This run uses the IHP SG13G2 PDK with a modified .lib file. The gates' delay, capacitance and power values were changed, so the results differ from those of the original IHP SG13G2. The other PDK files (.lef, .gds, wire RC) are unchanged.

===== src/rtl/linear_dot_product.sv =====
// linear_dot_product
//   Consumer stage that sits directly after the weight memory fetcher. One
//   pass rewinds the fetcher, streams all M weight lines, multiplies each
//   line against a latched input vector, adds the line bias and emits one
//   saturated neuron result per line through a 2-stage pipeline.
//
// Ports
//   clk        clock
//   clr_n      asynchronous active-low reset
//   start      begin a pass (sampled only while idle)
//   x_in       N signed inputs, PRECISION bits each, element i at [i*PRECISION +: PRECISION]
//   w_in       N signed weights from the fetcher, same packing as x_in
//   bias_in    signed line bias from the fetcher
//   fetch_clr  rewinds the fetcher line counter
//   fetch_ce   fetcher clock enable
//   y_out      signed saturated neuron result
//   y_valid    1-cycle qualifier for y_out / y_idx
//   y_idx      line index of y_out
//   busy       high whenever a pass is in progress
//   done       1-cycle pulse one cycle after the last y_valid
module linear_dot_product #(
  parameter int N              = 5,
  parameter int M              = 5,
  parameter int PRECISION      = 5,
  parameter int BIAS_PRECISION = 32,
  parameter int ACC_WIDTH      = 32,
  parameter int FETCH_LAT      = 2,
  localparam int IDX_W         = (M > 1) ? $clog2(M) : 1
) (
  input  logic                              clk,
  input  logic                              clr_n,
  input  logic                              start,
  input  logic [N*PRECISION-1:0]            x_in,
  input  logic [N*PRECISION-1:0]            w_in,
  input  logic signed [BIAS_PRECISION-1:0]  bias_in,
  output logic                              fetch_clr,
  output logic                              fetch_ce,
  output logic signed [ACC_WIDTH-1:0]       y_out,
  output logic                              y_valid,
  output logic [IDX_W-1:0]                  y_idx,
  output logic                              busy,
  output logic                              done
);

  localparam int PW   = 2 * PRECISION;
  localparam int NSUM = PW + $clog2(N);
  localparam int SW   = ((NSUM > BIAS_PRECISION) ? NSUM : BIAS_PRECISION) + 1;
  localparam int EW   = (SW > ACC_WIDTH) ? SW : ACC_WIDTH;
  localparam int CW   = $clog2(M + FETCH_LAT + 1);

  localparam logic [CW-1:0] FL_C   = CW'(FETCH_LAT);
  localparam logic [CW-1:0] LAST_C = CW'(M + FETCH_LAT - 1);
  localparam logic [CW-1:0] ONE_C  = CW'(1);

  // Saturation bounds, sign-extended to the comparison width
  localparam logic signed [EW-1:0] SAT_MAX = EW'($signed({1'b0, {(ACC_WIDTH-1){1'b1}}}));
  localparam logic signed [EW-1:0] SAT_MIN = EW'($signed({1'b1, {(ACC_WIDTH-1){1'b0}}}));

  typedef enum logic [2:0] {IDLE, REWIND, FETCH, DRAIN, DONE} state_t;

  state_t                           state;
  logic [CW-1:0]                    cnt;
  logic signed [PRECISION-1:0]      x_lat   [N];
  logic signed [PW-1:0]             prod    [N];
  logic signed [PW-1:0]             s1_prod [N];
  logic signed [BIAS_PRECISION-1:0] s1_bias;
  logic [IDX_W-1:0]                 s1_idx;
  logic                             s1_valid;
  logic signed [SW-1:0]             sum;
  logic signed [EW-1:0]             sum_ext;
  logic signed [ACC_WIDTH-1:0]      sat;

  // Operands are sign-extended to the full product width first so the
  // multiply is exact.
  always_comb begin
    for (int unsigned i = 0; i < N; i++) begin
      prod[i] = PW'(x_lat[i]) * PW'($signed(w_in[i*PRECISION +: PRECISION]));
    end
  end

  always_comb begin
    sum = SW'(s1_bias);
    for (int unsigned i = 0; i < N; i++) begin
      sum = sum + SW'(s1_prod[i]);
    end
    sum_ext = EW'(sum);
    if (sum_ext > SAT_MAX) begin
      sat = ACC_WIDTH'(SAT_MAX);
    end else if (sum_ext < SAT_MIN) begin
      sat = ACC_WIDTH'(SAT_MIN);
    end else begin
      sat = ACC_WIDTH'(sum_ext);
    end
  end

  // Control outputs are registered against the state being entered, so they
  // are valid for exactly the cycles spent in that state.
  always_ff @(posedge clk or negedge clr_n) begin
    if (!clr_n) begin
      state     <= IDLE;
      cnt       <= '0;
      fetch_clr <= 1'b0;
      fetch_ce  <= 1'b0;
      busy      <= 1'b0;
      done      <= 1'b0;
      s1_valid  <= 1'b0;
      s1_bias   <= '0;
      s1_idx    <= '0;
      y_out     <= '0;
      y_idx     <= '0;
      y_valid   <= 1'b0;
      for (int unsigned i = 0; i < N; i++) begin
        x_lat[i]   <= '0;
        s1_prod[i] <= '0;
      end
    end else begin
      s1_valid <= 1'b0;
      y_valid  <= 1'b0;
      done     <= 1'b0;

      case (state)
        IDLE: begin
          if (start) begin
            for (int unsigned i = 0; i < N; i++) begin
              x_lat[i] <= $signed(x_in[i*PRECISION +: PRECISION]);
            end
            fetch_clr <= 1'b1;
            busy      <= 1'b1;
            state     <= REWIND;
          end
        end
        REWIND: begin
          fetch_clr <= 1'b0;
          fetch_ce  <= 1'b1;
          cnt       <= '0;
          state     <= FETCH;
        end
        FETCH: begin
          // The first FETCH_LAT cycles only prime the fetcher pipeline.
          if (cnt >= FL_C) begin
            s1_valid <= 1'b1;
            s1_prod  <= prod;
            s1_bias  <= bias_in;
            s1_idx   <= IDX_W'(cnt - FL_C);
          end
          if (cnt == LAST_C) begin
            fetch_ce <= 1'b0;
            cnt      <= '0;
            state    <= DRAIN;
          end else begin
            cnt <= cnt + ONE_C;
          end
        end
        DRAIN: begin
          if (cnt == ONE_C) begin
            done  <= 1'b1;
            state <= DONE;
          end else begin
            cnt <= cnt + ONE_C;
          end
        end
        DONE: begin
          busy  <= 1'b0;
          state <= IDLE;
        end
        default: state <= IDLE;
      endcase

      if (s1_valid) begin
        y_out   <= sat;
        y_idx   <= s1_idx;
        y_valid <= 1'b1;
      end
    end
  end

endmodule


===== config.mk =====
export PLATFORM = ihp-sg13g2
export DESIGN_NAME = linear_dot_product
export DESIGN_NICKNAME = d
export VERILOG_FILES = /design/src/rtl/linear_dot_product.sv
export SDC_FILE = /design/constraint.sdc
export NUM_CORES = 1
export LEC_CHECK = 0
export BUFFER_PORTS_ARGS = -buffer_cell sg13g2_buf_2
export CAP_MARGIN = 10
export CORE_MARGIN = 24
export CORE_UTILIZATION = 65
export CTS_CLUSTER_SIZE = 8
export DETAILED_ROUTE_END_ITERATION = 8
export GPL_ROUTABILITY_DRIVEN = 0
export HOLD_SLACK_MARGIN = 0.03
export LIB_FILES = /design/modified/sg13g2_stdcell_typ_1p20V_25C.lib
export PLACE_DENSITY = 0.85
export SYNTH_ARGS = -nofsm -noshare
export SYNTH_HDL_FRONTEND = slang
export SYNTH_SLANG_ARGS = --single-unit
export TNS_END_PERCENT = 10

===== constraint.sdc =====
create_clock -name clk -period 11.4 [get_ports clk]
set_input_delay 1.71 -clock clk [delete_from_list [all_inputs] [get_ports clk]]
set_output_delay 1.71 -clock clk [all_outputs]
set_load 0.02 [all_outputs]

===== ihp-sg13g2_excerpts/config.mk =====
# Excerpt of ihp-sg13g2/config.mk
# The design's config.mk overrides what is set with ?=.
export DONT_USE_CELLS += \
sg13g2_lgcp_1 \
sg13g2_sighold \
sg13g2_slgcp_1 \
sg13g2_dfrbp_2
export IO_PLACER_V ?= Metal2
export IO_PLACER_H ?= Metal3
export CORE_MARGIN ?= 17.5
export PLACE_DENSITY ?= 0.65
export MIN_ROUTING_LAYER    ?= Metal2
export MAX_ROUTING_LAYER    ?= Metal5

===== ihp-sg13g2_excerpts/tech.lef =====
# Excerpt of ihp-sg13g2/lef/sg13g2_tech.lef
LAYER Metal1
  TYPE ROUTING ;
  DIRECTION HORIZONTAL ;
  PITCH 0.42 ;
  WIDTH 0.16 ;
END Metal1
LAYER Metal2
  TYPE ROUTING ;
  DIRECTION VERTICAL ;
  PITCH 0.48 ;
  WIDTH 0.20 ;
END Metal2
LAYER Metal3
  TYPE ROUTING ;
  DIRECTION HORIZONTAL ;
  PITCH 0.42 ;
  WIDTH 0.20 ;
END Metal3
LAYER Metal4
  TYPE ROUTING ;
  DIRECTION VERTICAL ;
  PITCH 0.48 ;
  WIDTH 0.20 ;
END Metal4
LAYER Metal5
  TYPE ROUTING ;
  DIRECTION HORIZONTAL ;
  PITCH 0.42 ;
  WIDTH 0.20 ;
END Metal5
# Excerpt of ihp-sg13g2/lef/sg13g2_stdcell.lef
SITE CoreSite
  CLASS CORE ;
  SIZE 0.48 BY 3.78 ;
END CoreSite

===== ihp-sg13g2_excerpts/setRC.tcl =====
# Excerpt of ihp-sg13g2/setRC.tcl
# kohm/um and pF/um, for estimates until the routed wires are extracted.
set_layer_rc -layer Metal2 -resistance 2.53519E-03 -capacitance 1.69121E-04
set_layer_rc -layer Metal3 -resistance 1.54329E-03 -capacitance 1.82832E-04
set_layer_rc -layer Metal4 -resistance 6.31424E-04 -capacitance 1.66454E-04
set_layer_rc -layer Metal5 -resistance 6.84051E-04 -capacitance 8.57431E-05
set_wire_rc -signal -resistance 2.07259E-03 -capacitance 1.73072E-04
set_wire_rc -clock -resistance 2.48603E-03 -capacitance 1.44812E-04

===== ihp-sg13g2_excerpts/modified/cells.lib =====
/* Modified .lib (not the original IHP SG13G2 values) */
/* An excerpt, not the whole library; the values are the modified ones that the flow read. It holds,
   for a selection of cell families, the type with the most total area after synthesis of run 1.
   Some cells of the worst setup path after synthesis of run 1 are included. Delay tables are given
   for some arcs of that path, cut to the rows and columns near its slews and loads. Where several
   tables fit an arc's edges, the slowest sets its delay; tables that set no delay on this path are
   left out. The other tables are samples, cut to their first index points. Everything else is left
   out. */
/* /design/modified/sg13g2_stdcell_typ_1p20V_25C.lib (modified) */
library (sg13g2_stdcell_typ_1p20V_25C) {
  delay_model : table_lookup;
  capacitive_load_unit (1,pf);
  leakage_power_unit : "1pW";
  time_unit : "1ns";
  voltage_unit : "1V";
  input_threshold_pct_fall : 50;
  input_threshold_pct_rise : 50;
  nom_voltage : 1.2;
  output_threshold_pct_fall : 50;
  output_threshold_pct_rise : 50;
  slew_lower_threshold_pct_fall : 20;
  slew_lower_threshold_pct_rise : 20;
  slew_upper_threshold_pct_fall : 80;
  slew_upper_threshold_pct_rise : 80;
  power_lut_template (POWER_7x7ds1) {
    variable_1 : input_transition_time;
    variable_2 : total_output_net_capacitance;
  }
  lu_table_template (TIMING_DELAY_7x7ds1) {
    variable_1 : input_net_transition;
    variable_2 : total_output_net_capacitance;
  }
  power_lut_template (passive_POWER_7x1ds1) {
    variable_1 : input_transition_time;
  }
  cell (sg13g2_a21oi_1) {
    area : 9.072;
    cell_leakage_power : 72.1205;
    pin (Y) {
      direction : "output";
      function : "!((A1*A2)+B1)";
      timing () {
        related_pin : "A1";
        timing_sense : negative_unate;
        timing_type : combinational;
        cell_rise (TIMING_DELAY_7x7ds1) {
          index_1 ("0.0186, 0.0966");
          index_2 ("0.001, 0.0234, 0.039");
          values ( \
            "0.0778709, 0.296647, 0.446102", \
            "0.120595, 0.350529, 0.500688" \
          );
        }
      }
    }
    pin (A1) {
      direction : "input";
      capacitance : 0.00268239;
    }
    pin (A2) {
      direction : "input";
      capacitance : 0.00271405;
    }
    pin (B1) {
      direction : "input";
      capacitance : 0.00256168;
    }
  }
  cell (sg13g2_and2_1) {
    area : 9.072;
    cell_leakage_power : 79.8138;
    pin (X) {
      direction : "output";
      function : "(A*B)";
      timing () {
        related_pin : "A";
        timing_sense : positive_unate;
        timing_type : combinational;
        cell_rise (TIMING_DELAY_7x7ds1) {
          index_1 ("0.0186, 0.0966, 0.174");
          index_2 ("0.001, 0.0234, 0.039");
          values ( \
            "0.102098, 0.208026, 0.275329", \
            "0.15167, 0.259097, 0.326283", \
            "0.184201, 0.2929, 0.360434" \
          );
        }
      }
    }
    pin (A) {
      direction : "input";
      capacitance : 0.00200862;
    }
    pin (B) {
      direction : "input";
      capacitance : 0.00200353;
    }
  }
  cell (sg13g2_buf_1) {
    area : 7.2576;
    cell_leakage_power : 55.1585;
    pin (X) {
      direction : "output";
      function : "A";
      timing () {
        related_pin : "A";
        timing_sense : positive_unate;
        timing_type : combinational;
        cell_rise (TIMING_DELAY_7x7ds1) {
          index_1 ("0.0186, 0.0966, 0.174, 0.3294");
          index_2 ("0.001, 0.0234, 0.039");
          values ( \
            "0.057156, 0.132612, 0.182725", \
            "0.0954204, 0.171612, 0.221806", \
            "0.119356, 0.196396, 0.246494", \
            "0.152844, 0.23311, 0.283114" \
          );
        }
      }
    }
    pin (A) {
      direction : "input";
      capacitance : 0.00237656;
    }
  }
  cell (sg13g2_dfrbpq_1) {
    area : 48.9888;
    cell_leakage_power : 250.153;
    pin (Q) {
      direction : "output";
      function : "IQ";
      timing () {
        related_pin : "CLK";
        timing_sense : non_unate;
        timing_type : rising_edge;
        cell_rise (TIMING_DELAY_7x7ds1) {
          index_1 ("0.0186, 0.0966, 0.174");
          index_2 ("0.001, 0.0234");
          values ( \
            "0.189138, 0.268083", \
            "0.234598, 0.314239", \
            "0.265658, 0.345152" \
          );
        }
      }
    }
    pin (CLK) {
      direction : "input";
      capacitance : 0.00193878;
      internal_power () {
        rise_power (passive_POWER_7x1ds1) {
          index_1 ("0.0186, 0.0966");
          values ( \
            "0.0162388, 0.0156709" \
          );
        }
      }
    }
    pin (D) {
      direction : "input";
      capacitance : 0.000993734;
    }
    pin (RESET_B) {
      direction : "input";
      capacitance : 0.00356066;
    }
    ff (IQ,IQN) {
      clear : "RESET_B'";
      clocked_on : "CLK";
      next_state : "D";
    }
  }
  cell (sg13g2_inv_1) {
    area : 5.4432;
    cell_leakage_power : 44.1022;
    pin (Y) {
      direction : "output";
      function : "!(A)";
      timing () {
        related_pin : "A";
        timing_sense : negative_unate;
        timing_type : combinational;
        cell_rise (TIMING_DELAY_7x7ds1) {
          index_1 ("0.0186, 0.0966, 0.174");
          index_2 ("0.001, 0.0234");
          values ( \
            "0.0224155, 0.0925376", \
            "0.0434184, 0.138843", \
            "0.0539106, 0.175523" \
          );
        }
      }
    }
    pin (A) {
      direction : "input";
      capacitance : 0.00232263;
    }
  }
  cell (sg13g2_mux2_1) {
    area : 18.144;
    cell_leakage_power : 167.511;
    pin (X) {
      direction : "output";
      function : "(!S*A0)+(S*A1)";
      timing () {
        related_pin : "A1";
        timing_sense : positive_unate;
        timing_type : combinational;
        cell_fall (TIMING_DELAY_7x7ds1) {
          index_1 ("0.0186, 0.0966");
          index_2 ("0.001, 0.0234");
          values ( \
            "0.102813, 0.182074", \
            "0.136396, 0.216703" \
          );
        }
      }
    }
    pin (A0) {
      direction : "input";
      capacitance : 0.00250249;
    }
    pin (A1) {
      direction : "input";
      capacitance : 0.00259615;
    }
    pin (S) {
      direction : "input";
      capacitance : 0.00454528;
    }
  }
  cell (sg13g2_nand2_1) {
    area : 7.2576;
    cell_leakage_power : 62.5591;
    pin (Y) {
      direction : "output";
      function : "!(A*B)";
    }
    pin (A) {
      direction : "input";
      capacitance : 0.00204901;
    }
    pin (B) {
      direction : "input";
      capacitance : 0.00211447;
    }
  }
  cell (sg13g2_nand2b_1) {
    area : 9.072;
    pin (Y) {
      direction : "output";
      function : "!(!A_N*B)";
      timing () {
        related_pin : "B";
        timing_sense : negative_unate;
        timing_type : combinational;
        cell_fall (TIMING_DELAY_7x7ds1) {
          index_1 ("0.0186, 0.0966, 0.174, 0.3294");
          index_2 ("0.001, 0.0234");
          values ( \
            "0.034827, 0.121906", \
            "0.0562756, 0.154529", \
            "0.0693918, 0.182925", \
            "0.0864869, 0.229788" \
          );
        }
      }
    }
    pin (A_N) {
      direction : "input";
      capacitance : 0.00159195;
    }
    pin (B) {
      direction : "input";
      capacitance : 0.00214801;
    }
  }
  cell (sg13g2_nor2_1) {
    area : 7.2576;
    cell_leakage_power : 40.6325;
    pin (Y) {
      direction : "output";
      function : "!(A+B)";
    }
    pin (A) {
      direction : "input";
      capacitance : 0.0022197;
    }
    pin (B) {
      direction : "input";
      capacitance : 0.00213091;
    }
  }
  cell (sg13g2_nor2b_1) {
    area : 9.072;
    pin (Y) {
      direction : "output";
      function : "!(A+!B_N)";
      timing () {
        related_pin : "B_N";
        timing_sense : positive_unate;
        timing_type : combinational;
        cell_fall (TIMING_DELAY_7x7ds1) {
          index_1 ("0.0966, 0.174, 0.3294");
          index_2 ("0.001, 0.0234");
          values ( \
            "0.0812449, 0.129796", \
            "0.0994875, 0.148901", \
            "0.12478, 0.176505" \
          );
        }
      }
    }
    pin (A) {
      direction : "input";
      capacitance : 0.00213414;
    }
    pin (B_N) {
      direction : "input";
      capacitance : 0.00165413;
    }
  }
  cell (sg13g2_o21ai_1) {
    area : 9.072;
    cell_leakage_power : 87.3816;
    pin (Y) {
      direction : "output";
      function : "!((A1+A2)*B1)";
      timing () {
        related_pin : "A1";
        timing_sense : negative_unate;
        timing_type : combinational;
        cell_rise (TIMING_DELAY_7x7ds1) {
          index_1 ("0.0186, 0.0966");
          index_2 ("0.001, 0.0234");
          values ( \
            "0.0949149, 0.31755", \
            "0.135395, 0.363565" \
          );
        }
      }
      internal_power () {
        related_pin : "B1";
        rise_power (POWER_7x7ds1) {
          index_1 ("0.0186, 0.0966");
          index_2 ("0.001, 0.0234");
          values ( \
            "0.00195054, 0.00254204", \
            "0.0017739, 0.00227019" \
          );
        }
      }
    }
    pin (A1) {
      direction : "input";
      capacitance : 0.00249495;
    }
    pin (A2) {
      direction : "input";
      capacitance : 0.00247204;
    }
    pin (B1) {
      direction : "input";
      capacitance : 0.00237513;
    }
  }
  cell (sg13g2_or2_1) {
    area : 9.072;
    cell_leakage_power : 45.958;
    pin (X) {
      direction : "output";
      function : "(A+B)";
      timing () {
        related_pin : "A";
        timing_sense : positive_unate;
        timing_type : combinational;
        cell_rise (TIMING_DELAY_7x7ds1) {
          index_1 ("0.0186, 0.0966");
          index_2 ("0.001, 0.0234");
          values ( \
            "0.0518574, 0.112554", \
            "0.086048, 0.147226" \
          );
        }
      }
    }
    pin (A) {
      direction : "input";
      capacitance : 0.00180219;
    }
    pin (B) {
      direction : "input";
      capacitance : 0.0016769;
    }
  }
  cell (sg13g2_xnor2_1) {
    area : 14.5152;
    cell_leakage_power : 74.0115;
    pin (Y) {
      direction : "output";
      function : "!(A^B)";
      internal_power () {
        related_pin : "B";
        rise_power (POWER_7x7ds1) {
          index_1 ("0.0186, 0.0966");
          index_2 ("0.001, 0.0234");
          values ( \
            "0.00827285, 0.00823846", \
            "0.00792217, 0.00808612" \
          );
        }
      }
    }
    pin (A) {
      direction : "input";
      capacitance : 0.00427256;
    }
    pin (B) {
      direction : "input";
      capacitance : 0.00386712;
    }
  }
  cell (sg13g2_xor2_1) {
    area : 14.5152;
    pin (X) {
      direction : "output";
      function : "(A^B)";
      timing () {
        related_pin : "B";
        timing_sense : positive_unate;
        timing_type : combinational;
        when : "!A";
        cell_rise (TIMING_DELAY_7x7ds1) {
          index_1 ("0.174, 0.3294, 0.6408");
          index_2 ("0.001, 0.0234, 0.039");
          values ( \
            "0.210322, 0.426037, 0.573896", \
            "0.262192, 0.478436, 0.626649", \
            "0.335168, 0.555687, 0.704487" \
          );
        }
      }
    }
    pin (A) {
      direction : "input";
      capacitance : 0.00436641;
    }
    pin (B) {
      direction : "input";
      capacitance : 0.00390306;
    }
  }
}

(results with the modified .lib)
# After elaboration in Yosys (flattened, before gate mapping)
# Index checks and enable logic that the tools add are counted.
[op_classes]
addsub = 7
mul = 5
order_cmp = 3
n_eq_ne = 10
mux = 19
reduce_logical = 12
[ops]
columns = ["op", "count"]
rows = [
  ["$add A33 B10 Y33", 4],
  ["$mux W32", 2],
  ["$mul A5 B5 Y10", 5],
  ["$add A32 B10 Y33", 1],
  ["$gt A33 B32 Y1 const B", 1],
  ["$lt A33 B32 Y1 const B", 1],
  ["$mux W3", 5],
  ["$pmux W3 S4", 1],
  ["$reduce_and A2 Y1", 6],
  ["$pmux W3 S3", 1],
  ["$ne A2 B2 Y1 const B", 4],
  ["$mux W1", 7],
  ["$eq A3 B1 Y1 const B", 2],
  ["$eq A3 B2 Y1 const B", 2],
  ["$eq A3 B3 Y1 const B", 2],
  ["$pmux W1 S2", 3],
  ["$reduce_bool A2 Y1", 3],
  ["$add A3 B1 Y3 const B", 1],
  ["$ge A3 B2 Y1 const B", 1],
  ["$logic_not A3 Y1", 1],
  ["$reduce_and A3 Y1", 1],
  ["$reduce_bool A3 Y1", 1],
  ["$sub A3 B2 Y3 const B", 1],
]
[word_totals]
reg_bits = 157
in_bits = 85
output_inout_bits = 40
word_cells = 78

# Logic depth before layout (Yosys ltp)
# Gate-level depths: netlist of run 1.
[depth]
depth_word = 8
mapped_depth = 28
depth_no_buf = 16

# Worst setup path after synthesis of run 1
# No wires, ideal clock.
[synth_path]
path_type = "input to register"
start = "input w_in[24]"
end = "register s1_prod[9] in the netlist's numbering"
setup_time_ns = 0.148
t_arrival_ns = 4.313
required_time_ns = 11.252
path_slack_ns = 6.938
stages = 18
n_path_buf = 3
cell_sequence = "buf_1 nand2b_1 xnor2_1 xnor2_1 xnor2_1 xnor2_1 xor2_1 xnor2_1 o21ai_1 nor2b_1 o21ai_1 buf_1 nand2b_1 a21o_1 buf_1 a21oi_1 o21ai_1 mux2_1"
[synth_between]
elab_chain_len = 1
[synth_rtl]
columns = ["element", "line_no", "source"]
rows = [
  ["from (decl)", "34", "input logic [N*PRECISION-1:0] w_in,"],
  ["$mul A5 B5 Y10", "77", "prod[i] = PW'(x_lat[i]) * PW'($signed(w_in[i*PRECISION +: PRECISION]));"],
  ["to (signal assigned)", "142", "s1_prod <= prod;"],
  ["to (decl)", "65", "logic signed [PW-1:0] s1_prod [N];"],
]
# No other way between the ends.
# A chain may end at the register's enable or synchronous reset.

# Worst setup path in the final report of run 1
[layout_path]
start = "register s1_prod[49] in the netlist's numbering"
end = "register y_out[29]"
[layout_between]
elab_chain_len = 8
elab_cells_between_ends = 9
classes_between = "add/sub (5); order compare (2); mux (2)"
[layout_rtl]
columns = ["element", "line_no", "source"]
rows = [
  ["$add A32 B10 Y33 (*)", "84", "sum = sum + SW'(s1_prod[i]);"],
  ["$add A33 B10 Y33 (*) (4 in a row)", "84", ""],
  ["$lt A33 B32 Y1", "89", "end else if (sum_ext < SAT_MIN) begin"],
  ["$mux W32", "89", ""],
  ["$mux W32 (*)", "87", "if (sum_ext > SAT_MAX) begin"],
  ["to (signal assigned)", "170", "y_out <= sat;"],
  ["to (decl)", "38", "output logic signed [ACC_WIDTH-1:0] y_out,"],
]
# Mark *: on every way between the ends. The rest lies on a longest branch, timed or not.

# Cells and area after synthesis of run 1, for the excerpt's cell types
[synth_cells_by_type]
columns = ["cell", "count", "total_area_um2"]
rows = [
  ["dfrbpq_1", 157, 7691.2],
  ["o21ai_1", 414, 3755.8],
  ["xnor2_1", 240, 3483.6],
  ["nand2_1", 343, 2489.4],
  ["buf_1", 315, 2286.1],
  ["nor2_1", 226, 1640.2],
  ["a21oi_1", 179, 1623.9],
  ["xor2_1", 75, 1088.6],
  ["mux2_1", 58, 1052.4],
  ["nand2b_1", 113, 1025.1],
  ["inv_1", 100, 544.3],
  ["and2_1", 58, 526.2],
  ["nor2b_1", 57, 517.1],
  ["or2_1", 32, 290.3],
  ["other types (18)", 466, 5302.6],
  ["total", 2833, 33316.9],
]

# Slew, load and delay along the worst setup path after synthesis of run 1
# No wires, ideal clock.
[synth_launch]
path_type = "input to register"
input_arrival_ns = 1.7100
[synth_arcs]
columns = ["cell", "arc", "edge_in_out", "in_slew_ns", "load_cap_pF", "arc_delay_ns", "t_out_ns"]
rows = [
  ["buf_1", "A -> X", "rise -> rise", 0.0000, 0.0270, 0.1348, 1.8448],
  ["nand2b_1", "B -> Y", "rise -> fall", 0.1356, 0.0087, 0.0993, 1.9440],
  ["xnor2_1", "A -> Y", "fall -> fall", 0.0691, 0.0038, 0.1758, 2.1198],
  ["xnor2_1", "B -> Y", "fall -> rise", 0.0783, 0.0087, 0.1922, 2.3120],
  ["xnor2_1", "A -> Y", "rise -> rise", 0.1864, 0.0039, 0.2254, 2.5374],
  ["xnor2_1", "B -> Y", "rise -> rise", 0.1309, 0.0084, 0.2184, 2.7557],
  ["xor2_1", "B -> X", "rise -> rise", 0.1874, 0.0039, 0.2426, 2.9983],
  ["xnor2_1", "B -> Y", "rise -> rise", 0.1200, 0.0069, 0.2058, 3.2041],
  ["o21ai_1", "B1 -> Y", "rise -> fall", 0.1661, 0.0074, 0.1417, 3.3458],
  ["nor2b_1", "B_N -> Y", "fall -> fall", 0.1125, 0.0024, 0.0881, 3.4339],
  ["o21ai_1", "A1 -> Y", "fall -> rise", 0.0369, 0.0024, 0.1185, 3.5524],
  ["buf_1", "A -> X", "rise -> rise", 0.1047, 0.0087, 0.1242, 3.6766],
  ["nand2b_1", "B -> Y", "rise -> fall", 0.0552, 0.0024, 0.0508, 3.7274],
  ["a21o_1", "A1 -> X", "fall -> fall", 0.0305, 0.0024, 0.1667, 3.8941],
  ["buf_1", "A -> X", "fall -> fall", 0.0453, 0.0090, 0.0963, 3.9904],
  ["a21oi_1", "A1 -> Y", "fall -> rise", 0.0440, 0.0026, 0.1078, 4.0982],
  ["o21ai_1", "A2 -> Y", "rise -> fall", 0.0885, 0.0026, 0.0958, 4.1940],
  ["mux2_1", "A1 -> X", "fall -> fall", 0.0572, 0.0010, 0.1194, 4.3134],
]
[synth_capture]
t_arrival_ns = 4.3134
required_time_ns = 11.2518
path_slack_ns = 6.9383

(results with the modified .lib)
==> qor.yml, run 1 <==
hold_violations: 0
failing_checks: "max-fanout violations"
top_level_ports: 125
ys_ff_latch: 157
crit_fanout: 8
data_required_critical_path_ns: 11.68
multi_input_area_mm2: 0.0223
post_route_cells_drive_above_1_share_pct: 6.10
drv_fanout: 1
post_cts_repair_resize_count: 0
netlist.area_leader.share_pct: 23.1
finalWorstPathRequiredPeriod_ns: 5.86
clock_tree_from_tritoncts: "done"
detail-route-antenna-nets: 0
flip_flop_and_latch_area_mm2: 0.00769
maximum_number_of_pins_on_one_net_before_global_route_repair: 17
setup_tns_ns: 0
rows: 59
grt_pass1_wl_mm: 116
crit_path_start_kind: "register"
whs_ns: 0.341
fmax_mhz: 171
yosysTopAreaCell: "dfrbpq_1"
timing.clock.skew_ns: 0.0122
port-buffer-count: 124
dieHeight_um: 274
route.detailed.drc: 0
min_period_over_period_pct: 51.4
detail_route.iter0.violations: 1835
synth.yosys.warnings: 1
detailroute.via_count: 19900
fillerInstances: 2572
critPathKind: "reg -> reg"
final_util_pct: 69.2
library_cells_used_by_synthesis: 32
area_growth_syn_to_layout_pct: 4.70
initial_utilization_pct: 66.1
setup-violations-final: 0
clock_slew_at_the_register_clock_pins_of_the_worst_setup_and_hold_paths_ns: 0.03
worst_setup_path_end_kind: "register"
cts.hold.buffers_added: 0
ctsRootBufferMaster: "buf_8"
grt-ovfl-total: 0
post-cts-setup-buffer-count: 0
grt_setup_unrepaired: "no"
syn-cell-area_mm2: 0.0333
diodes: 0
initial_antenna_violation_count: 0
arrival_ns: 6.14
dp_hpwl_mm: 58.1
status: "finished, violations left"
drt_wirelength_mm: 73.1
synth.top_cells.by_area: "dfrbpq_1 (23%), o21ai_1 (11%), xnor2_1 (10%)"
layout.cells.non_filler: 2886
tritoncts_num_sinks: 157
nNetsFinal: 2970
ys_dominant_reg_cell: "dfrbpq_1"
total_length_of_routed_metal3_wires_mm: 28.6
insertion_delay_ns: 0.45
wl_metal4_mm: 7.60
post_synth_inst_count: 2833
drt_pre_antenna_iters: 5
avgSynthCellArea_um2: 11.8
die_w_um: 274
avgViaCountPerCell: 6.90
timing_worst_slew_pin_value_ns: 0.756
syn_nets: 2918
h_tree_depth: 5
die_area_mm2: 0.0753
core-area_mm2: 0.0504
numPlacedInstances: 2834
groute.usage.overall_pct: 12.3
synth-seq-area-share_pct: 23.1
slew_headroom_pct: 69.8
first_global_vias: 18400
numCtsBuffers: 49
timing_max_transition_violations_final: 0
detail_route.wl_per_cell_um: 25.3
tap_cells: 0
timing.hold.worst.class: "reg -> reg"
clockBufferDepth: 3
metal2_length_mm: 36.6
max_cap_violations: 0
cell families (layout without fill, tap and decap cells):
logic type / count (synthesis) / after routing / synth area share, %
XOR/XNOR: 315 / 315 / 13.7
flip-flops: 157 / 157 / 23.1
buffers and inverters: 457 / 510 / 9.97
AND/OR/NAND/NOR: 1051 / 1051 / 26.2
multiplexers: 58 / 58 / 3.16
AO/OA/AOI/OAI: 795 / 795 / 23.9
layout by cell type (no fill, tap or decap):
cell      Yosys  final
a221oi_1     76     76
o21ai_1     414    414
and3_2        2      2
nand2b_1    113    113
a21o_1       53     53
or3_1        12     12
a21oi_1     179    179
and3_1       12     12
a22oi_1      72     72
nor2b_1      57     57
nand4_1      27     27
xor2_1       75     75
mux2_1       58     58
nand3b_1      7      7
xnor2_1     240    240
nor2_1      226    226
and4_1        4      4
a21oi_2       1      1
or2_1        32     32
inv_1       100    103
dfrbpq_1    157    157
buf_1       315    234
nor4_1       17     17
and2_1       58     58
nand2_1     343    343
nor3_1       65     65
buf_16        2     16
nand3_1      75     75
buf_2        35    124
or4_1         1      1
buf_8         1     33
path summary, 6_finish.rpt:
path | startpoint | endpoint | slack [ns] | cells past startpoint
max in group asynchronous | clr_n | s1_bias[9]$_DFFE_PN0P_ | 8.33 | 7
hold reg to reg | y_out[22]$_DFFE_PN0P_ | y_out[22]$_DFFE_PN0P_ | 0.34 | 2
setup reg to reg | s1_prod[49]$_DFFE_PN0P_ | y_out[29]$_DFFE_PN0P_ | 5.54 | 22
min in group asynchronous | clr_n | x_lat[2]$_DFFE_PN0P_ | 1.54 | 1
setup / recovery | s1_prod[49]$_DFFE_PN0P_ | y_out[29]$_DFFE_PN0P_ | 5.54 | 22
hold / removal | y_out[22]$_DFFE_PN0P_ | y_out[22]$_DFFE_PN0P_ | 0.34 | 2
worst max-delay path, cell delays in order, from the launching register on:
cell and delay (ns):
dfrbpq_1 0.27, buf_1 0.23, buf_1 0.24, buf_1 0.21, buf_1 0.21, buf_1 0.21
a21o_1 0.18, a221oi_1 0.14, a22oi_1 0.27, nand4_1 0.31, xnor2_1 0.34, nor3_1 0.24
nand4_1 0.15, o21ai_1 0.18, a21oi_1 0.12, a221oi_1 0.73, a21oi_2 0.30, xor2_1 0.39
buf_1 0.25, and2_1 0.27, buf_1 0.20, a21oi_1 0.11, a21oi_1 0.15
cell type report:
cell class	instances	area share [%]
Clock buffer	49	4.31
Sequential cell	157	22.0
Clock inverter	3	0.0468
Inverter	100	1.56
Multi-Input combinational cell	2219	63.9
Timing Repair Buffer	358	8.09
flip-flops by register name, summed over array words and instances, names as in the netlist:
| name | count |
|---|---|
| s1_prod | 50 |
| s1_bias | 32 |
| y_out | 32 |
| x_lat | 25 |
| cnt | 3 |
| s1_idx | 3 |
| state | 3 |
| y_idx | 3 |
| busy | 1 |
| done | 1 |
| fetch_ce | 1 |
| fetch_clr | 1 |
| s1_valid | 1 |
| y_valid | 1 |
synthesized netlist by cell type, types with 35 or more instances:
cell and instances:
buf_1 315, a221oi_1 76, a22oi_1 72, nor3_1 65, a21oi_1 179, xnor2_1 240, mux2_1 58, dfrbpq_1 157
a21o_1 53, nor2b_1 57, nor2_1 226, nand3_1 75, buf_2 35, nand2b_1 113, xor2_1 75, and2_1 58
inv_1 100, o21ai_1 414, nand2_1 343
stage by stage:
step	setup slack [ns]	area, um^2
final	5.54	34900
after global routing	5.07	34900
after CTS	5.80	34900
after detailed placement	5.85	33400
after global placement	6.18	33400
after floorplan	6.94	33300
per-layer routing:
metal	part of all wire [%]	vias up	GRT usage (%)
Metal3	39	1197	17.0
Metal2	50	8951	32.9
Metal4	10	43	1.22
Metal1	-	9721	-
Metal5	0.41	-	0.0452
Power of run 1 is left out: the tool's default activity adds up to more than one toggle a clock period on the data nets, which glitch-free logic cannot reach.
==> run 2: changes to the inputs <==
Settings changed: CORE_UTILIZATION 65 to 64, PLACE_DENSITY 0.85 to 0.84.
Clock period 11.4 ns to 5.6 ns, I/O delays scaled along.
(results with the modified .lib)
==> run 2 against run 1 <==
Compared with the run above:
- the flow still finishes with violations (max-fanout violations)
- design area is 0.22% higher
- clock skew up 0.0030 ns
- critical path type unchanged
- count of clock-buffer cells in the layout unchanged
- critical path depth rose by 1
- setup slack worse by 5.1 ns
- sequential share of layout area barely moved
- wire length is 1.1% higher
- global-route usage hardly changed
- highest routed layer unchanged
- die area rose by 1.3%
- register-to-register slack got worse by 5.1 ns
- hold slack hardly changed
==> qor.yml, run 2 (synthesized netlist as in run 1, its figures left out) <==
layout_common_cells: "o21ai_1 (414), nand2_1 (343), buf_1 (241), xnor2_1 (240), nor2_1 (226)"
clock_slew_at_the_register_clock_pins_of_the_worst_setup_and_hold_paths_ns: 0.03  # about the same
tap_cells: 0  # unchanged
nNetsFinal: 2980  # +0.34%
maximum_number_of_pins_on_one_net_before_global_route_repair: 17  # unchanged
arrival_ns: 5.41  # -0.73 ns
timing.clock.skew_ns: 0.0152  # +0.00301 ns
tritoncts_num_sinks: 157  # unchanged
finalWorstPathRequiredPeriod_ns: 5.15  # -0.706 ns
crit_fanout: 8  # unchanged
detail_route.iter0.violations: 1934  # +5.4%
worst_setup_path_end_kind: "register"
min_period_over_period_pct: 92.0  # +41 points
die_w_um: 276  # +0.64%
fmax_mhz: 194  # +14%
post-cts-setup-buffer-count: 0  # unchanged
initial_antenna_violation_count: 0  # unchanged
h_tree_depth: 5  # unchanged
rows: 59  # unchanged
grt-ovfl-total: 0  # unchanged
numCtsBuffers: 49  # unchanged
post_route_cells_drive_above_1_share_pct: 6.18  # +0.083 points
drt_wirelength_mm: 73.9  # +1.1%
final_common_cell: "o21ai_1"
largest_reg_flops: 50  # unchanged
slew_headroom_pct: 71.4  # +1.6 points
initial_utilization_pct: 65.5  # -0.56 points
drv_fanout: 1  # unchanged
cts.hold.buffers_added: 0  # unchanged
grt_pass1_wl_mm: 117  # +0.38%
clockBufferDepth: 3  # unchanged
setup_tns_ns: 0  # unchanged
die_area_mm2: 0.0763  # +1.3%
dp_hpwl_mm: 57.6  # -0.87%
fillerInstances: 2623  # +2.0%
data_required_critical_path_ns: 5.85  # -5.83 ns
grt_setup_unrepaired: "no"
port-buffer-count: 124  # unchanged
layout_top_registers: "s1_prod x50, s1_bias x32, y_out x32"
placed_area_mm2: 0.0334  # about the same
hold_violations: 0  # unchanged
crit_path_start_kind: "register"
numPlacedInstances: 2837  # +0.11%
timing_max_transition_violations_final: 0  # unchanged
top_level_ports: 125  # unchanged
groute.usage.overall_pct: 12.3  # -0.016 points
diodes: 0  # unchanged
core-area_mm2: 0.0508  # +0.85%
failing_checks: "max-fanout violations"
layout.cells.non_filler: 2896  # +0.35%
detail-route-antenna-nets: 0  # unchanged
max_cap_violations: 0  # unchanged
whs_ns: 0.341  # +0.000450 ns
drt_pre_antenna_iters: 5  # unchanged
area_growth_syn_to_layout_pct: 4.94
dieHeight_um: 276  # +0.64%
setup-violations-final: 0  # unchanged
post_cts_repair_resize_count: 0  # unchanged
avgViaCountPerCell: 6.91  # +0.11%
critPathKind: "reg -> reg"
detailroute.via_count: 20000  # +0.45%
timing.hold.worst.class: "reg -> reg"
final_area_mm2: 0.0350  # +0.22%
first_global_vias: 18300  # -0.42%
insertion_delay_ns: 0.45  # about the same
status: "finished, violations left"
registers.top_by_ff_count: "s1_prod"
detail_route.wl_per_cell_um: 25.5  # +0.74%
ctsRootBufferMaster: "buf_8"
route.detailed.drc: 0  # unchanged
clock_tree_from_tritoncts: "done"
timing_worst_slew_pin_value_ns: 0.717  # -0.0397 ns
-- run 2: changes by cell type in the layout (fill, tap and decap cells not counted) --
cell,previous run,this run
buf_1,234,241
buf_2,124,127
-- run 2: path summary, 6_finish.rpt --
path                                   startpoint                      end  slack, ns  cells past startpoint
max in group asynchronous                   clr_n  s1_bias[22]$_DFFE_PN0P_       3.61                      6
min in group asynchronous                   clr_n     x_lat[3]$_DFFE_PN0P_       0.67                      1
min reg2reg                 y_out[16]$_DFFE_PN0P_    y_out[16]$_DFFE_PN0P_       0.34                      2
min                         y_out[16]$_DFFE_PN0P_    y_out[16]$_DFFE_PN0P_       0.34                      2
max reg2reg                s1_prod[9]$_DFFE_PN0P_    y_out[29]$_DFFE_PN0P_       0.45                     23
max                        s1_prod[9]$_DFFE_PN0P_    y_out[29]$_DFFE_PN0P_       0.45                     23
-- run 2: through the flow --
| stage | util, % | worst slack (ns) |
|---|---|---|
| after floorplan | - | 1.70 |
| after global placement | 65.7 | 0.858 |
| after detailed placement | 65.7 | 0.572 |
| after CTS | 68.7 | 0.534 |
| after global routing | 68.8 | 0.0384 |
| final | 68.8 | 0.446 |
-- run 2: final cells by class --
cell class	count	area, um^2	share of cell area [%]
repair buffers	368	2900	8.30
clock buffers	49	1500	4.30
clock inverters	3	16.3	0.0467
inverters	100	544	1.56
flip-flops and latches	157	7690	22.0
multi-input cells	2219	22300	63.8
-- run 2: critical path: stages (launching register included) --
cell and delay (ns):
dfrbpq_1 0.24, buf_1 0.15, and3_2 0.30, buf_1 0.21, buf_1 0.23, buf_1 0.24, buf_1 0.23, a21oi_1 0.12
a221oi_1 0.26, o21ai_1 0.14, xnor2_1 0.18, and3_1 0.35, a21oi_1 0.16, o21ai_1 0.20, a21o_1 0.26, o21ai_1 0.10
o21ai_1 0.15, a21oi_1 0.15, xnor2_1 0.25, buf_1 0.23, and2_1 0.23, buf_1 0.21, a21oi_1 0.14, a21oi_1 0.23
-- run 2: layer usage --
| layer | global-route usage, % | part of all wire (%) | wire [um] | up-vias |
|---|---|---|---|---|
| Metal4 | 0.767 | 10 | 7470 | 22 |
| Metal2 | 33.5 | 51 | 37800 | 9000 |
| Metal5 | 0 | 0.17 | 126 | - |
| Metal1 | - | - | - | 9743 |
| Metal3 | 16.9 | 39 | 28500 | 1237 |
Power of run 2 is left out for the same reason.
==> run 3: changes to the inputs <==
Settings changed: CORE_MARGIN 24 to 20.
(results with the modified .lib)
==> run 3 against run 2 <==
Compared with the run above:
- the run still ends with max-fanout violations unresolved
- fmax is 2.7% higher
- design area decreased by 0.14%
- core utilization is 0.096 points lower
- via count shrank 0.53%
- hold slack better by 0.0055 ns
- count of clock-buffer cells in the layout did not move
- sequential share of layout area about the same
- final cell count shrank 0.21%
==> qor.yml, run 3 (synthesized netlist as in run 1, its figures left out) <==
crit_fanout: 8  # unchanged
ctsRootBufferMaster: "buf_8"
wl_metal4_mm: 6.76  # -9.6%
max_cap_violations: 0  # unchanged
drt_pre_antenna_iters: 5  # unchanged
finalWorstPathRequiredPeriod_ns: 5.02  # -0.135 ns
timing.clock.skew_ns: 0.0110  # -0.00428 ns
grt_pass1_wl_mm: 114  # -2.6%
timing.hold.worst.class: "reg -> reg"
clock_tree_from_tritoncts: "done"
slew_headroom_pct: 75.6  # +4.2 points
clock_slew_at_the_register_clock_pins_of_the_worst_setup_and_hold_paths_ns: 0.03  # about the same
avgViaCountPerCell: 6.88  # -0.33%
route.detailed.drc: 0  # unchanged
status: "finished, violations left"
h_tree_depth: 5  # unchanged
detailroute.via_count: 19900  # -0.53%
min_period_over_period_pct: 89.6  # -2.4 points
cts.hold.buffers_added: 0  # unchanged
tap_cells: 0  # unchanged
data_required_critical_path_ns: 5.85  # about the same
area_growth_syn_to_layout_pct: 4.79
die_area_mm2: 0.0719  # -5.7%
detail_route.iter0.violations: 1648  # -15%
nNetsFinal: 2974  # -0.20%
drt_wirelength_mm: 71.7  # -2.9%
timing_worst_slew_pin_value_ns: 0.613  # -0.104 ns
timing_max_transition_violations_final: 0  # unchanged
worst_setup_path_end_kind: "register"
arrival_ns: 5.27  # -0.14 ns
insertion_delay_ns: 0.44  # about the same
initial_antenna_violation_count: 0  # unchanged
dieHeight_um: 268  # -2.9%
layout_common_cells: "o21ai_1 (414), nand2_1 (343), xnor2_1 (240), buf_1 (238), nor2_1 (226)"
registers.top_by_ff_count: "s1_prod"
critPathSlowestCell: "a221oi_1"
groute.usage.overall_pct: 12.6  # +0.29 points
layout_top_registers: "s1_prod x50, s1_bias x32, y_out x32"
setup_tns_ns: 0  # unchanged
cp_common_cell: "buf_1"
crit_path_cell_trace: "buf_1 -> buf_1 -> buf_1 -> nand2_1 -> buf_1 -> a22oi_1 -> nand3_1 -> a221oi_1 -> xnor2_1 -> nor4_1 -> nand4_1 -> o21ai_1 -> a21oi_1 -> a221oi_1 -> buf_1 -> a21oi_2 -> xor2_1 -> buf_1 -> or2_1 -> nand2_1 -> buf_1 -> o21ai_1"
crit_path_start_kind: "register"
dp_hpwl_mm: 56.9  # -1.2%
post_route_cells_drive_above_1_share_pct: 6.09  # -0.091 points
metal2_length_mm: 36.0  # -4.7%
largest_reg_flops: 50  # unchanged
detail_route.wl_per_cell_um: 24.8  # -2.7%
crit_buf_inv: 7  # unchanged
critPathKind: "reg -> reg"
total_length_of_routed_metal3_wires_mm: 28.8  # +1.2%
failing_checks: "max-fanout violations"
fmax_mhz: 199  # +2.7%
diodes: 0  # unchanged
hold_violations: 0  # unchanged
critPathTopFamily: "buffers and inverters"
numCtsBuffers: 49  # unchanged
die_w_um: 268  # -2.9%
final_common_cell: "o21ai_1"
setup-violations-final: 0  # unchanged
first_global_vias: 18300  # -0.16%
port-buffer-count: 124  # unchanged
post-cts-setup-buffer-count: 0  # unchanged
tritoncts_num_sinks: 157  # unchanged
grt-ovfl-total: 0  # unchanged
post_cts_repair_resize_count: 0  # unchanged
maximum_number_of_pins_on_one_net_before_global_route_repair: 17  # unchanged
rows: 59  # unchanged
clockBufferDepth: 3  # unchanged
critical_path.max_stage_delay_ns: 0.39  # +0.04 ns
core-area_mm2: 0.0508  # unchanged
detail-route-antenna-nets: 0  # unchanged
initial_utilization_pct: 65.5  # unchanged
top_level_ports: 125  # unchanged
drv_fanout: 1  # unchanged
grt_setup_unrepaired: "no"
-- run 3: stage by stage --
stage	hold slack [ns]	cell area (um^2)	utilization, %	setup WS (ns)	instances
6_report	0.347	34900	68.7	0.580	2890
5_1_grt	0.366	34900	68.7	0.0650	2890
4_1_cts	0.347	34900	68.7	0.718	2890
2_1_floorplan	0.233	33300	-	1.70	2833
3_5_place_dp	0.335	33400	65.7	0.719	2838
3_3_place_gp	0.330	33400	65.7	1.02	2838
-- run 3: per-layer routing --
| layer | up-vias | part of all wire [%] | GRT usage [%] |
|---|---|---|---|
| Metal1 | 9738 | - | - |
| Metal2 | 9011 | 50 | 33.2 |
| Metal3 | 1125 | 40 | 18.0 |
| Metal4 | 21 | 9.4 | 1.00 |
| Metal5 | - | 0.18 | 0.0238 |
-- run 3: worst paths after layout --
check / cells past startpoint / from / end / slack, ns
max in group asynchronous: 6 / clr_n / s1_bias[12]$_DFFE_PN0P_ / 3.62
worst min register to register: 2 / y_out[19]$_DFFE_PN0P_ / y_out[19]$_DFFE_PN0P_ / 0.35
worst max-delay path: 22 / s1_prod[39]$_DFFE_PN0P_ / y_out[2]$_DFFE_PN0P_ / 0.58
worst max register to register: 22 / s1_prod[39]$_DFFE_PN0P_ / y_out[2]$_DFFE_PN0P_ / 0.58
worst min-delay path: 2 / y_out[19]$_DFFE_PN0P_ / y_out[19]$_DFFE_PN0P_ / 0.35
min in group asynchronous: 1 / clr_n / x_lat[0]$_DFFE_PN0P_ / 0.66
-- run 3: layout make-up --
cell class / instances / area (um^2)
Timing Repair Buffer: 362 / 2850
Multi-Input combinational cell: 2219 / 22300
Fill cell: 2623 / 15900
Sequential cell: 157 / 7690
Clock inverter: 3 / 16.3
Inverter: 100 / 544
Clock buffer: 49 / 1500
-- run 3: worst register-to-register path, stage delays in order (launching register included) --
cell	delay [ns]
dfrbpq_1	0.28
buf_1	0.21
buf_1	0.22
buf_1	0.24
nand2_1	0.19
buf_1	0.21
a22oi_1	0.18
nand3_1	0.10
a221oi_1	0.39
xnor2_1	0.36
nor4_1	0.30
nand4_1	0.17
o21ai_1	0.18
a21oi_1	0.11
a221oi_1	0.31
buf_1	0.23
a21oi_2	0.15
xor2_1	0.18
buf_1	0.21
or2_1	0.12
nand2_1	0.13
buf_1	0.20
o21ai_1	0.20
Power of run 3 is left out for the same reason.
